$ cat src/rtl/mem_lsu_master.sv
// mem_lsu_master
// Initiator side of the split cmd/read/write memory interface. It takes one
// load/store request at a time from the core's load/store stage and turns it
// into a single memory transaction. The transaction carries a word-aligned
// address, byte strobes and lane-replicated write data. For loads, the
// returned word is shifted, the addressed byte or half is extracted, and the
// result is sign- or zero-extended. Exactly one response is returned per
// accepted request.
//
// Optional feature: define MEM_LSU_MASTER_TIMEOUT_EN to enable a read-wait
// watchdog. After p_TIMEOUT_CYCLES cycles in RWAIT without read data, the
// request completes with resp_err = 1.
//
// Ports:
//   clk, rst                 clock (rising edge), synchronous active-low reset
//   req_valid/req_ready      core request handshake
//   req_wr, req_addr, req_size, req_unsigned, req_wdata   request fields
//   resp_valid, resp_rdata, resp_err                      one-cycle response
//   mem_valid/mem_ready, mem_addr, mem_cmd, mem_size      command channel
//   mem_r_valid/mem_r_ready, mem_r_data, mem_r_resp       read data channel
//   mem_w_valid/mem_w_ready, mem_w_strb, mem_w_data, mem_w_resp  write channel
module mem_lsu_master #(
    parameter int p_ADDR_BITS      = 32,
    parameter int p_DATA_BITS      = 32,
    parameter int p_STRB_BITS      = p_DATA_BITS / 8,
    parameter int p_TIMEOUT_CYCLES = 256
) (
    input  logic                   clk,
    input  logic                   rst,
    input  logic                   req_valid,
    output logic                   req_ready,
    input  logic                   req_wr,
    input  logic [p_ADDR_BITS-1:0] req_addr,
    input  logic [1:0]             req_size,
    input  logic                   req_unsigned,
    input  logic [p_DATA_BITS-1:0] req_wdata,
    output logic                   resp_valid,
    output logic [p_DATA_BITS-1:0] resp_rdata,
    output logic                   resp_err,
    output logic [p_ADDR_BITS-1:0] mem_addr,
    output logic                   mem_cmd,
    output logic [1:0]             mem_size,
    output logic                   mem_valid,
    input  logic                   mem_ready,
    output logic                   mem_r_ready,
    input  logic                   mem_r_valid,
    input  logic [p_DATA_BITS-1:0] mem_r_data,
    input  logic                   mem_r_resp,
    output logic                   mem_w_valid,
    input  logic                   mem_w_ready,
    output logic [p_STRB_BITS-1:0] mem_w_strb,
    output logic [p_DATA_BITS-1:0] mem_w_data,
    input  logic                   mem_w_resp
);

    localparam logic [1:0] ST_IDLE  = 2'd0;
    localparam logic [1:0] ST_CMD   = 2'd1;
    localparam logic [1:0] ST_RWAIT = 2'd2;
    localparam logic [1:0] ST_RESP  = 2'd3;

    localparam logic [1:0] SZ_BYTE = 2'd0;
    localparam logic [1:0] SZ_HALF = 2'd1;
    localparam logic [1:0] SZ_WORD = 2'd2;

    logic [1:0]             state_reg, state_next;
    logic [p_ADDR_BITS-1:2] addr_hi_reg;
    logic [1:0]             offset_reg;
    logic [1:0]             size_reg;
    logic                   wr_reg;
    logic                   unsigned_reg;
    logic [p_STRB_BITS-1:0] strb_reg, strb_next;
    logic [p_DATA_BITS-1:0] wdata_reg, wdata_next;
    logic [p_DATA_BITS-1:0] rdata_reg, rdata_ext;
    logic [p_DATA_BITS-1:0] rd_shifted;
    logic                   err_reg;
    logic                   accept;
    logic                   illegal;
    logic                   cmd_done;
    logic                   timeout_hit;

    // The response channel bits from the memory carry no information we act on.
    logic unused_resp;
    assign unused_resp = mem_r_resp ^ mem_w_resp;

    assign accept  = req_valid && (state_reg == ST_IDLE);
    assign illegal = (req_size == 2'd3)
                  || ((req_size == SZ_HALF) && req_addr[0])
                  || ((req_size == SZ_WORD) && (req_addr[1:0] != 2'b00));

    // A write needs both the command and the write-data beat to be taken in
    // the same cycle, because mem_w_valid rises and falls with mem_valid.
    assign cmd_done = mem_ready && (!wr_reg || mem_w_ready);

    always_comb begin
        strb_next = '0;
        case (req_size)
            SZ_BYTE: strb_next = {{(p_STRB_BITS-1){1'b0}}, 1'b1}  << req_addr[1:0];
            SZ_HALF: strb_next = {{(p_STRB_BITS-2){1'b0}}, 2'b11} << req_addr[1:0];
            SZ_WORD: strb_next = '1;
            default: strb_next = '0;
        endcase
    end

    // Lane replication: each byte lane picks the store byte that would land
    // there if the data were placed at any legal offset for its size.
    generate
        for (genvar gi = 0; gi < p_STRB_BITS; gi++) begin : g_lane
            always_comb begin
                case (req_size)
                    SZ_BYTE: wdata_next[8*gi +: 8] = req_wdata[7:0];
                    SZ_HALF: wdata_next[8*gi +: 8] = req_wdata[8*(gi%2) +: 8];
                    default: wdata_next[8*gi +: 8] = req_wdata[8*gi +: 8];
                endcase
            end
        end
    endgenerate

    assign rd_shifted = mem_r_data >> {offset_reg, 3'b000};

    always_comb begin
        case (size_reg)
            SZ_BYTE: rdata_ext = {{(p_DATA_BITS-8){!unsigned_reg && rd_shifted[7]}},
                                  rd_shifted[7:0]};
            SZ_HALF: rdata_ext = {{(p_DATA_BITS-16){!unsigned_reg && rd_shifted[15]}},
                                  rd_shifted[15:0]};
            default: rdata_ext = rd_shifted;
        endcase
    end

`ifdef MEM_LSU_MASTER_TIMEOUT_EN
    localparam int CNT_W = $clog2(p_TIMEOUT_CYCLES + 1);
    localparam logic [CNT_W-1:0] TMO_LAST = CNT_W'(p_TIMEOUT_CYCLES - 1);

    logic [CNT_W-1:0] tmo_cnt_reg;

    // Held at zero while the command is outstanding, so every RWAIT entry
    // starts counting from zero.
    always_ff @(posedge clk) begin
        if (!rst) begin
            tmo_cnt_reg <= '0;
        end else if (state_reg == ST_CMD) begin
            tmo_cnt_reg <= '0;
        end else if ((state_reg == ST_RWAIT) && !mem_r_valid) begin
            tmo_cnt_reg <= tmo_cnt_reg + 1'b1;
        end
    end

    assign timeout_hit = (tmo_cnt_reg == TMO_LAST);
`else
    localparam int unused_timeout_cycles = p_TIMEOUT_CYCLES;
    assign timeout_hit = 1'b0;
`endif

    always_comb begin
        state_next = state_reg;
        case (state_reg)
            ST_IDLE:  if (req_valid) state_next = illegal ? ST_RESP : ST_CMD;
            ST_CMD:   if (cmd_done) state_next = wr_reg ? ST_RESP : ST_RWAIT;
            ST_RWAIT: if (mem_r_valid || timeout_hit) state_next = ST_RESP;
            default:  state_next = ST_IDLE;
        endcase
    end

    always_ff @(posedge clk) begin
        if (!rst) begin
            state_reg    <= ST_IDLE;
            addr_hi_reg  <= '0;
            offset_reg   <= '0;
            size_reg     <= '0;
            wr_reg       <= 1'b0;
            unsigned_reg <= 1'b0;
            strb_reg     <= '0;
            wdata_reg    <= '0;
            rdata_reg    <= '0;
            err_reg      <= 1'b0;
        end else begin
            state_reg <= state_next;
            if (accept) begin
                addr_hi_reg  <= req_addr[p_ADDR_BITS-1:2];
                offset_reg   <= req_addr[1:0];
                size_reg     <= req_size;
                wr_reg       <= req_wr;
                unsigned_reg <= req_unsigned;
                strb_reg     <= strb_next;
                wdata_reg    <= wdata_next;
                rdata_reg    <= '0;
                err_reg      <= illegal;
            end
            if (state_reg == ST_RWAIT) begin
                if (mem_r_valid) begin
                    rdata_reg <= rdata_ext;
                end else if (timeout_hit) begin
                    rdata_reg <= '0;
                    err_reg   <= 1'b1;
                end
            end
        end
    end

    assign req_ready   = (state_reg == ST_IDLE);
    assign mem_valid   = (state_reg == ST_CMD);
    assign mem_w_valid = (state_reg == ST_CMD) && wr_reg;
    assign mem_r_ready = (state_reg == ST_RWAIT);
    assign resp_valid  = (state_reg == ST_RESP);
    assign resp_rdata  = rdata_reg;
    assign resp_err    = err_reg;
    assign mem_addr    = {addr_hi_reg, 2'b00};
    assign mem_cmd     = wr_reg;
    assign mem_size    = size_reg;
    assign mem_w_strb  = strb_reg;
    assign mem_w_data  = wdata_reg;

endmodule

$ cat config.mk
export PLATFORM = ihp-sg13g2
export DESIGN_NAME = mem_lsu_master
export DESIGN_NICKNAME = d
export VERILOG_FILES = /design/src/rtl/mem_lsu_master.sv
export SDC_FILE = /design/constraint.sdc
export NUM_CORES = 1
export LEC_CHECK = 0
export ABC_AREA = 1
export BUFFER_PORTS_ARGS = -buffer_cell sg13g2_buf_1
export CAP_MARGIN = 20
export CORE_MARGIN = 20
export CORE_UTILIZATION = 40
export CTS_CLUSTER_DIAMETER = 150
export DETAILED_ROUTE_END_ITERATION = 10
export GPL_ROUTABILITY_DRIVEN = 0
export PLACE_DENSITY = 0.72
export SKIP_CTS_REPAIR_TIMING = 1
export SYNTH_ARGS = -nofsm -noshare
export SYNTH_HDL_FRONTEND = slang
export SYNTH_SLANG_ARGS = --single-unit
$ cat constraint.sdc
create_clock -name clk -period 2.08 [get_ports clk]
set_input_delay 0.416 -clock clk [delete_from_list [all_inputs] [get_ports clk]]
set_output_delay 0.416 -clock clk [all_outputs]
set_load 0.02 [all_outputs]
==> results of run 1 <==
==> tightest hold or removal path, delay by kind of cell, from the launching register on <==
| family | cells | cell delay [ns] |
|---|---|---|
| buf+inv | 1 | 0.03 |
| flops | 1 | 0.17 |
| compound gates | 1 | 0.05 |
==> Yosys cell counts <==
master	count	area (sq um)
a21o_1	1	12.70
a21oi_1	132	1198
a22oi_1	2	21.70
buf_1	11	79.83
buf_16	1	45.36
buf_2	23	208.7
buf_4	8	116.1
buf_8	12	283.0
dfrbpq_1	107	5242
dlygate4sd2_1	1	14.52
inv_1	60	326.6
inv_2	4	29.03
inv_4	2	21.77
inv_8	2	36.29
mux2_1	7	127.0
nand2_1	102	740.3
nand2_2	12	130.6
nand2b_1	9	81.65
nand3_1	13	117.9
nand4_1	2	21.77
nor2_1	43	312.1
nor2_2	15	163.3
nor2b_1	24	217.7
nor2b_2	28	355.6
nor3_1	9	81.65
nor3_2	1	16.33
nor4_1	6	65.32
o21ai_1	83	753.0
tiehi	1	7.258
tielo	1	7.258
==> cells by family after synthesis <==
logic type	count (synthesis)	share of synthesized area
simple gates	264	0.2127
mux	7	0.01172
other cells	2	0.001340
compound gates	218	0.1832
buf+inv	124	0.1072
flops	107	0.4838
==> metrics by stage <==
stage            util  worst slack [ns]  cells  area (sq um)
5_1_grt        0.5269            0.4983   1083         13730
3_5_place_dp   0.4971            0.5577   1061         12950
2_1_floorplan       -            0.9865    829         11610
6_report       0.5269            0.6610   1083         13730
4_1_cts        0.5269            0.6665   1083         13730
3_3_place_gp   0.4971            0.5689   1061         12950
==> per-layer routing <==
layer,part of all wire,wire length [microns],GRT usage,vias to the layer above
Metal1,-,-,-,3042
Metal5,0,0,0,-
Metal4,0.020,537,0.0008451,0
Metal3,0.48,12650,0.1443,81
Metal2,0.50,13360,0.2027,2476
==> final timing paths <==
kind / start / end
setup / recovery: offset_reg[0]$_SDFFE_PN0P_ / resp_rdata[0]$_SDFF_PN0_
hold / removal: addr_hi_reg[31]$_SDFFE_PN0P_ / addr_hi_reg[31]$_SDFFE_PN0P_
hold reg to reg: addr_hi_reg[31]$_SDFFE_PN0P_ / addr_hi_reg[31]$_SDFFE_PN0P_
setup reg to reg: offset_reg[0]$_SDFFE_PN0P_ / resp_rdata[0]$_SDFF_PN0_
==> cell type report <==
| type | instances | area [sq um] |
|---|---|---|
| fillers | 1535 | 12330 |
| flip-flops and latches | 107 | 5242 |
| multi-input cells | 489 | 4416 |
| repair buffers | 288 | 2092 |
| tie cells | 109 | 791.1 |
| clock buffers | 17 | 749.3 |
| inverters | 68 | 413.7 |
| clock inverters | 5 | 27.22 |
==> power groups by stage <==
| stage | clock (W) | sequential [W] | combinational (W) |
|---|---|---|---|
| 3_3_place_gp | 0 | 0.00326 | 0.00119 |
| 3_5_place_dp | 0 | 0.00327 | 0.00120 |
| 6_report | 0.00177 | 0.00324 | 0.00120 |
| 4_1_cts | 0.00181 | 0.00324 | 0.00121 |
| 5_1_grt | 0.00189 | 0.00326 | 0.00134 |
| 2_1_floorplan | 0 | 0.00340 | 0.000741 |
==> run summary, run 1 <==
Final Max Slew Viols - 0
Sequential share of power - 0.522
Boundary pin count - 217
Minimum hold slack - 0.2820 ns
Setup violators final - 0
Sw Share - 0.2380
Iter 0 DRT Violations - 305
Cell variety after synth - 30
# diodes - 0
Psw - 0.001477 W
Crit-path max FO - 8
Critical Path Most Common Cell - buf_1
Post-layout min period - 1.419 ns
WP depth - 6
Critical path, cell by cell - buf_1, buf_1, buf_1, mux2_1, a21oi_1, a21oi_1
Via Count - 5599
Leakage power - 834.1 nW
Crit end category - register
Max cap viols - 0
Vias in the first global route - 6017
#FFs+latches synth - 107
Htree depth - 4
Detailed-route wire length per cell - 24.52 microns
Unrepaired setup endpoints after global routing - no
TritonCTS clock tree - done
Violated checks - max-fanout violations
DRT Pass-1 Iters - 4
Initial Util - 0.4157
Synth warn - 1
Number of buffers added on ports - 212
Clock Power Share - 0.285
Internal power - 0.004728 W
CP top delay family - buffers and inverters
Commonest cells after routing, fill and taps aside - buf_1, a21oi_1, dfrbpq_1, tiehi, nand2_1
Hold Path Stages - 2
Gate power share - 0.193
Max-fanout violation count - 1
Tap cells - 0
Drt via density - 5.170
PD cells - 452.0 nW/um^2
Dpl hpwl - 22230 microns
Fmax - 0.7047 GHz
Startpoint Class - register
Seq/Total Area, Yosys - 0.4838
Clk root buf - buf_8
Area delta synth->final - 26.75%
VDD IR-drop max - 5481 uV
CTS Buffer Depth - 2
Syn_area_per_cell - 15.01 sq um
Largest net degree at the start of global routing - 17
Total gr overflow - 0
Gr usage total - 0.08540
Die X - 204.6 microns
Clock Skew - 0.02216 ns
Worst Path Required - 2.24 ns
DRC viols - 0
Tightest Pin Transition - 0.2789 ns
Clk sink count - 107
Worst-path clk slew - 0.03 ns
R2R setup slack - 0.66 ns
First-pass GRT wire length - 40430 microns
Worst path arrival time - 1.58 ns
Largest stage delay, worst path - 0.22 ns
Power Total - 0.006206 W
Nets - 1188
CP max-delay cell - dfrbpq_1
Commonest non-fill, non-tap cell in the layout - buf_1
Fin crit share - 0.6822
Status - finished with violations
Initial antenna violation count - 0
CP Class - reg -> reg
Reg2Reg Depth - 6
Final ANT Viol Nets - 0
Total Wirelength - 26550 microns
Die ar. - 41850 sq um
Post-Synthesis Cells - 722
Skew-Pair Late Insertion Delay - 0.31 ns
Final setup TNS - 0 ns
Min-Delay Path Class - reg -> reg
Max_slew headroom - 0.8888
Hold Violations, Final - 0
Number of CTS-inserted buffers - 17
Fraction of layout cells with a size suffix above 1 - 0.07572
Synthesized area - 10830 sq um
Core ar. - 26060 sq um
CP bufs+invs - 3
Die H - 204.6 microns
Number of core rows - 42
Power figures use the tool's default switching activity.
==> inputs of run 2 (changes only) <==
- PLACE_DENSITY: 0.72 -> 0.75
- clock period: 2.08 -> 1.3 ns (I/O delays scaled with it)
==> run summary, run 2 (synthesized netlist as in run 1, its figures left out) <==
CP top delay family - buffers and inverters
VDD IR-drop max - 16840 uV (+210%)
Final Max Slew Viols - 0 (unchanged)
Final setup TNS - 0 ns (unchanged)
Worst Path Required - 1.48 ns (-0.76 ns)
Crit end category - register
Fmax - 0.8392 GHz (+19%)
Total gr overflow - 0 (unchanged)
DRC viols - 0 (unchanged)
Status - finished with violations
Dpl hpwl - 22440 microns (+0.94%)
Total Wirelength - 26690 microns (+0.51%)
# diodes - 0 (unchanged)
Via Count - 5732 (+2.4%)
Critical path, cell by cell - buf_1, buf_1, mux2_1, nand2_1, nand2_1, nor2_2, nor2b_2
Fin crit share - 0.9166 (+0.2344)
Leakage power - 820.8 nW (-1.6%)
Commonest cells after routing, fill and taps aside - buf_1, a21oi_1, dfrbpq_1, tiehi, nand2_1
CP Class - reg -> reg
Initial Util - 0.4157 (unchanged)
Placed cell count - 1075 (+1.3%)
Final ANT Viol Nets - 0 (unchanged)
Internal power - 0.007624 W (+61%)
WP depth - 7 (+1)
Number of CTS-inserted buffers - 17 (unchanged)
Routed wl Metal3 - 12540 microns (-0.89%)
Hold Path Stages - 3 (+1)
Hold Violations, Final - 0 (unchanged)
Largest net degree at the start of global routing - 17 (unchanged)
Tightest Pin Transition - 0.2591 ns (-0.01978 ns)
CTS Buffer Depth - 2 (unchanged)
Metal4 Wirelength - 607 microns (+13%)
PD cells - 718.0 nW/um^2 (+59%)
Core ar. - 26060 sq um (unchanged)
Commonest non-fill, non-tap cell in the layout - buf_1
Max-fanout violation count - 1 (unchanged)
Unrepaired setup endpoints after global routing - no
Metal2 wire length - 13540 microns (+1.3%)
Clock Skew - 0.004910 ns (-0.01725 ns)
Clock Power Share - 0.282 (-0.003)
Layout Cells excl Fill - 1097 (+1.3%)
Drt via density - 5.225 (+1.1%)
Sw Share - 0.2374 (-0.0005799)
Max_slew headroom - 0.8967 (+0.007890)
Violated checks - max-fanout violations
Pre-CTS WS - 0.09770 ns (-0.4600 ns)
Largest stage delay, worst path - 0.30 ns (+0.08 ns)
DRT Pass-1 Iters - 4 (unchanged)
Sequential share of power - 0.520 (-0.002)
Clk sink count - 107 (unchanged)
Psw - 0.002374 W (+61%)
Nets - 1202 (+1.2%)
Worst path arrival time - 1.38 ns (-0.20 ns)
Gate power share - 0.199 (+0.006)
Htree depth - 4 (unchanged)
Die ar. - 41850 sq um (unchanged)
Tap cells - 0 (unchanged)
Post-layout min period - 1.192 ns (-0.2273 ns)
Setup violators final - 0 (unchanged)
Iter 0 DRT Violations - 332 (+8.9%)
Fillers - 1539 (+0.26%)
Min-Delay Path Class - in -> reg
CP bufs+invs - 2 (-1)
First-pass GRT wire length - 39990 microns (-1.1%)
Initial antenna violation count - 0 (unchanged)
Startpoint Class - register
Clk root buf - buf_8
Vias in the first global route - 5909 (-1.8%)
Die H - 204.6 microns (unchanged)
Area delta synth->final - 28.54%
Max cap viols - 0 (unchanged)
Skew-Pair Late Insertion Delay - 0.30 ns (about the same)
Fraction of layout cells with a size suffix above 1 - 0.09389 (+0.01818)
Die X - 204.6 microns (unchanged)
Reg2Reg Depth - 7 (+1)
Detailed-route wire length per cell - 24.33 microns (-0.77%)
Number of buffers added on ports - 212 (unchanged)
Number of core rows - 42 (unchanged)
Worst-path clk slew - 0.03 ns (about the same)
Power Total - 0.009999 W (+61%)
Gr usage total - 0.08422 (-0.001182)
CP max-delay cell - dfrbpq_1
Post-route setup slack - 0.1084 ns (-0.5527 ns)
Boundary pin count - 217 (unchanged)
R2R setup slack - 0.11 ns (-0.55 ns)
TritonCTS clock tree - done
Crit-path max FO - 7 (-1)
-- run 2: cell count changes in the layout (fill, tap and decap cells not counted), sizes merged --
cell / delta
buf: +14
-- run 2: layer usage --
layer / track usage / up-vias / part of all wire
Metal5: 0 / - / 0
Metal4: 0.0009508 / 0 / 0.023
Metal3: 0.1403 / 86 / 0.47
Metal2: 0.2024 / 2578 / 0.51
Metal1: - / 3068 / -
-- run 2: power by group through the flow --
stage	sequential [W]	combinational (W)	clock (W)
after floorplan	0.00544	0.00119	0
after global placement	0.00522	0.00195	0
after detailed placement	0.00524	0.00198	0
after CTS	0.00520	0.00199	0.00287
after global routing	0.00523	0.00220	0.00300
final	0.00520	0.00199	0.00282
-- run 2: worst reg2reg max path: stages (launching register included) --
cell and delay (ns):
dfrbpq_1 0.30, buf_1 0.18, buf_1 0.16, mux2_1 0.22, nand2_1 0.05, nand2_1 0.07, nor2_2 0.08, nor2b_2 0.03
-- run 2: per-stage QoR --
step	cell area, sq um	util	hold WS, ns
floorplan	11610	-	0.2869
global placement	13120	0.5035	0.2736
detailed placement	13120	0.5035	0.2787
CTS	13900	0.5333	0.1339
global route	13930	0.5343	0.1336
finish	13930	0.5343	0.1557
-- run 2: path summary, 6_finish.rpt --
| path | start | endpoint |
|---|---|---|
| max | offset_reg[0]$_SDFFE_PN0P_ | resp_rdata[19]$_SDFF_PN0_ |
| min | req_wdata[15] | mem_w_data[15]$_SDFFE_PN0P_ |
| max reg2reg | offset_reg[0]$_SDFFE_PN0P_ | resp_rdata[19]$_SDFF_PN0_ |
| min reg2reg | addr_hi_reg[4]$_SDFFE_PN0P_ | addr_hi_reg[4]$_SDFFE_PN0P_ |
-- run 2: cell type report --
cell class | count | area, sq um | area share
Inverter | 68 | 413.7 | 0.02971
Sequential cell | 107 | 5242 | 0.3764
Multi-Input combinational cell | 489 | 4434 | 0.3184
Timing Repair Buffer | 302 | 2268 | 0.1629
Clock inverter | 5 | 27.22 | 0.001954
Clock buffer | 17 | 749.3 | 0.05381
Tie cell | 109 | 791.1 | 0.05681
==> inputs of run 3 (changes only) <==
- PLACE_DENSITY: 0.75 -> 0.68
==> run summary, run 3 (synthesized netlist as in run 1, its figures left out) <==
Setup violators final - 0 (unchanged)
Final Max Slew Viols - 0 (unchanged)
Largest net degree at the start of global routing - 17 (unchanged)
Gr usage total - 0.08445 (+0.0002317)
Number of buffers added on ports - 212 (unchanged)
Worst r2r dst - resp_rdata[3]$_SDFF_PN0_
CP Class - reg -> out
CTS Buffer Depth - 2 (unchanged)
Clock Skew - 0.01800 ns (+0.01309 ns)
Clock Power Share - 0.284 (+0.002)
Min-Delay Path Class - in -> reg
Total gr overflow - 0 (unchanged)
Hold Path Stages - 3 (unchanged)
Fillers - 1558 (+1.2%)
Initial antenna violation count - 0 (unchanged)
Max cap viols - 0 (unchanged)
Final setup TNS - 0 ns (unchanged)
Crit-path max FO - 5 (-2)
Worst Path Required - 1.04 ns (-0.44 ns)
Commonest cells after routing, fill and taps aside - buf_1, a21oi_1, dfrbpq_1, tiehi, nand2_1
Htree depth - 4 (unchanged)
Fraction of layout cells with a size suffix above 1 - 0.09158 (-0.002317)
Crit end category - primary output
VDD IR-drop max - 8030 uV (-52%)
Die ar. - 41850 sq um (unchanged)
R2R Path Start - state_reg[1]$_SDFFE_PN0P_
Unrepaired setup endpoints after global routing - no
Initial Util - 0.4157 (unchanged)
DRC viols - 0 (unchanged)
Max_slew headroom - 0.9064 (+0.009696)
FF+latch area - 5242 sq um (unchanged)
DRT Pass-1 Iters - 4 (unchanged)
Number of CTS-inserted buffers - 17 (unchanged)
Boundary pin count - 217 (unchanged)
Tightest Pin Transition - 0.2348 ns (-0.02431 ns)
PD cells - 719.8 nW/um^2 (+0.26%)
Max-fanout violation count - 1 (unchanged)
Drt via density - 5.168 (-1.1%)
Internal power - 0.007613 W (-0.15%)
Worst hold endpoint - mem_w_data[16]$_SDFFE_PN0P_
TritonCTS clock tree - done
Sw Share - 0.2382 (+0.0007821)
Total Wirelength - 26450 microns (-0.90%)
Clk sink count - 107 (unchanged)
Number of core rows - 42 (unchanged)
Gate power share - 0.196 (-0.003)
Commonest non-fill, non-tap cell in the layout - buf_1
Fmax - 0.8503 GHz (+1.3%)
Detailed-route wire length per cell - 24.22 microns (-0.45%)
Area after DPL - 13100 sq um (-0.17%)
Worst-path clk slew - 0.03 ns (about the same)
Fin area - 13880 sq um (-0.30%)
Fin crit share - 0.9047 (-0.01194)
Area delta synth->final - 28.15%
CP Launch Point - state_reg[0]$_SDFFE_PN0P_
Post-layout min period - 1.176 ns (-0.01552 ns)
Multi-input logic area - 4424 sq um (-0.25%)
Die X - 204.6 microns (unchanged)
Core ar. - 26060 sq um (unchanged)
Sequential share of power - 0.520 (about the same)
Dpl hpwl - 22410 microns (-0.11%)
Die H - 204.6 microns (unchanged)
Worst path arrival time - 0.92 ns (-0.46 ns)
Leakage power - 818.6 nW (-0.26%)
Violated checks - max-fanout violations
Startpoint Class - register
Vias in the first global route - 5917 (+0.14%)
# diodes - 0 (unchanged)
Tap cells - 0 (unchanged)
Status - finished with violations
R2R setup slack - 0.13 ns (+0.02 ns)
Psw - 0.002381 W (+0.28%)
Nets - 1197 (-0.42%)
Final ANT Viol Nets - 0 (unchanged)
Reg2Reg Depth - 6 (-1)
Clk root buf - buf_8
Via Count - 5643 (-1.6%)
Skew-Pair Late Insertion Delay - 0.31 ns (about the same)
Hold Violations, Final - 0 (unchanged)
Worst Hold Launch - req_wdata[16]
First-pass GRT wire length - 39930 microns (-0.14%)
Iter 0 DRT Violations - 243 (-27%)
[run 3: cell types whose count changed in the layout (fill, tap and decap cells not counted)]
| cell | before | now |
|---|---|---|
| nor4_2 | 1 | 0 |
| buf_1 | 282 | 279 |
| buf_4 | 2 | 1 |
| buf_2 | 16 | 14 |
| nor4_1 | 5 | 6 |
| buf_8 | 3 | 4 |
[run 3: worst max-delay path: stages, from the launching register on]
cell	delay (ns)
dfrbpq_1	0.24
inv_2	0.08
nor3_2	0.12
buf_1	0.17
[run 3: through the flow]
step | total power (W) | std cells | setup WS (ns) | hold WS [ns] | util
floorplan | 0.006629 | 829 | 0.2998 | 0.2869 | -
finish | 0.009994 | 1092 | 0.1239 | 0.1507 | 0.5327
CTS | 0.01009 | 1092 | 0.05163 | 0.1142 | 0.5324
global placement | 0.007172 | 1070 | 0.09911 | 0.2728 | 0.5026
detailed placement | 0.007209 | 1070 | 0.08339 | 0.2758 | 0.5026
global route | 0.01043 | 1092 | 0.003883 | 0.1079 | 0.5327
[run 3: how the worst max path moves through the flow]
stage	endpoint
after global routing	resp_rdata[1]$_SDFF_PN0_
after floorplan	state_reg[0]$_SDFFE_PN0P_
after CTS	mem_w_valid
after detailed placement	resp_rdata[2]$_SDFF_PN0_
after global placement	resp_rdata[3]$_SDFF_PN0_
final	mem_w_valid
[run 3: power groups by stage]
| stage | sequential [W] | clock (W) | combinational [W] |
|---|---|---|---|
| finish | 0.00520 | 0.00284 | 0.00196 |
| detailed placement | 0.00524 | 0 | 0.00197 |
| global placement | 0.00522 | 0 | 0.00195 |
| global route | 0.00523 | 0.00301 | 0.00219 |
| CTS | 0.00520 | 0.00291 | 0.00198 |
| floorplan | 0.00544 | 0 | 0.00119 |
[run 3: metal layers]
metal   GRT usage  wire (microns)  up-vias
Metal1          -               -     3058
Metal2     0.1942           12990     2497
Metal3     0.1482           13000       88
Metal4          0             459        0
Metal5          0               0        -
[run 3: final cells by class]
type	count	share of cell area
repair buffers	297	0.1611
clock inverters	5	0.001960
clock buffers	17	0.05397
tie cells	109	0.05698
multi-input cells	489	0.3186
flip-flops and latches	107	0.3775
inverters	68	0.02980
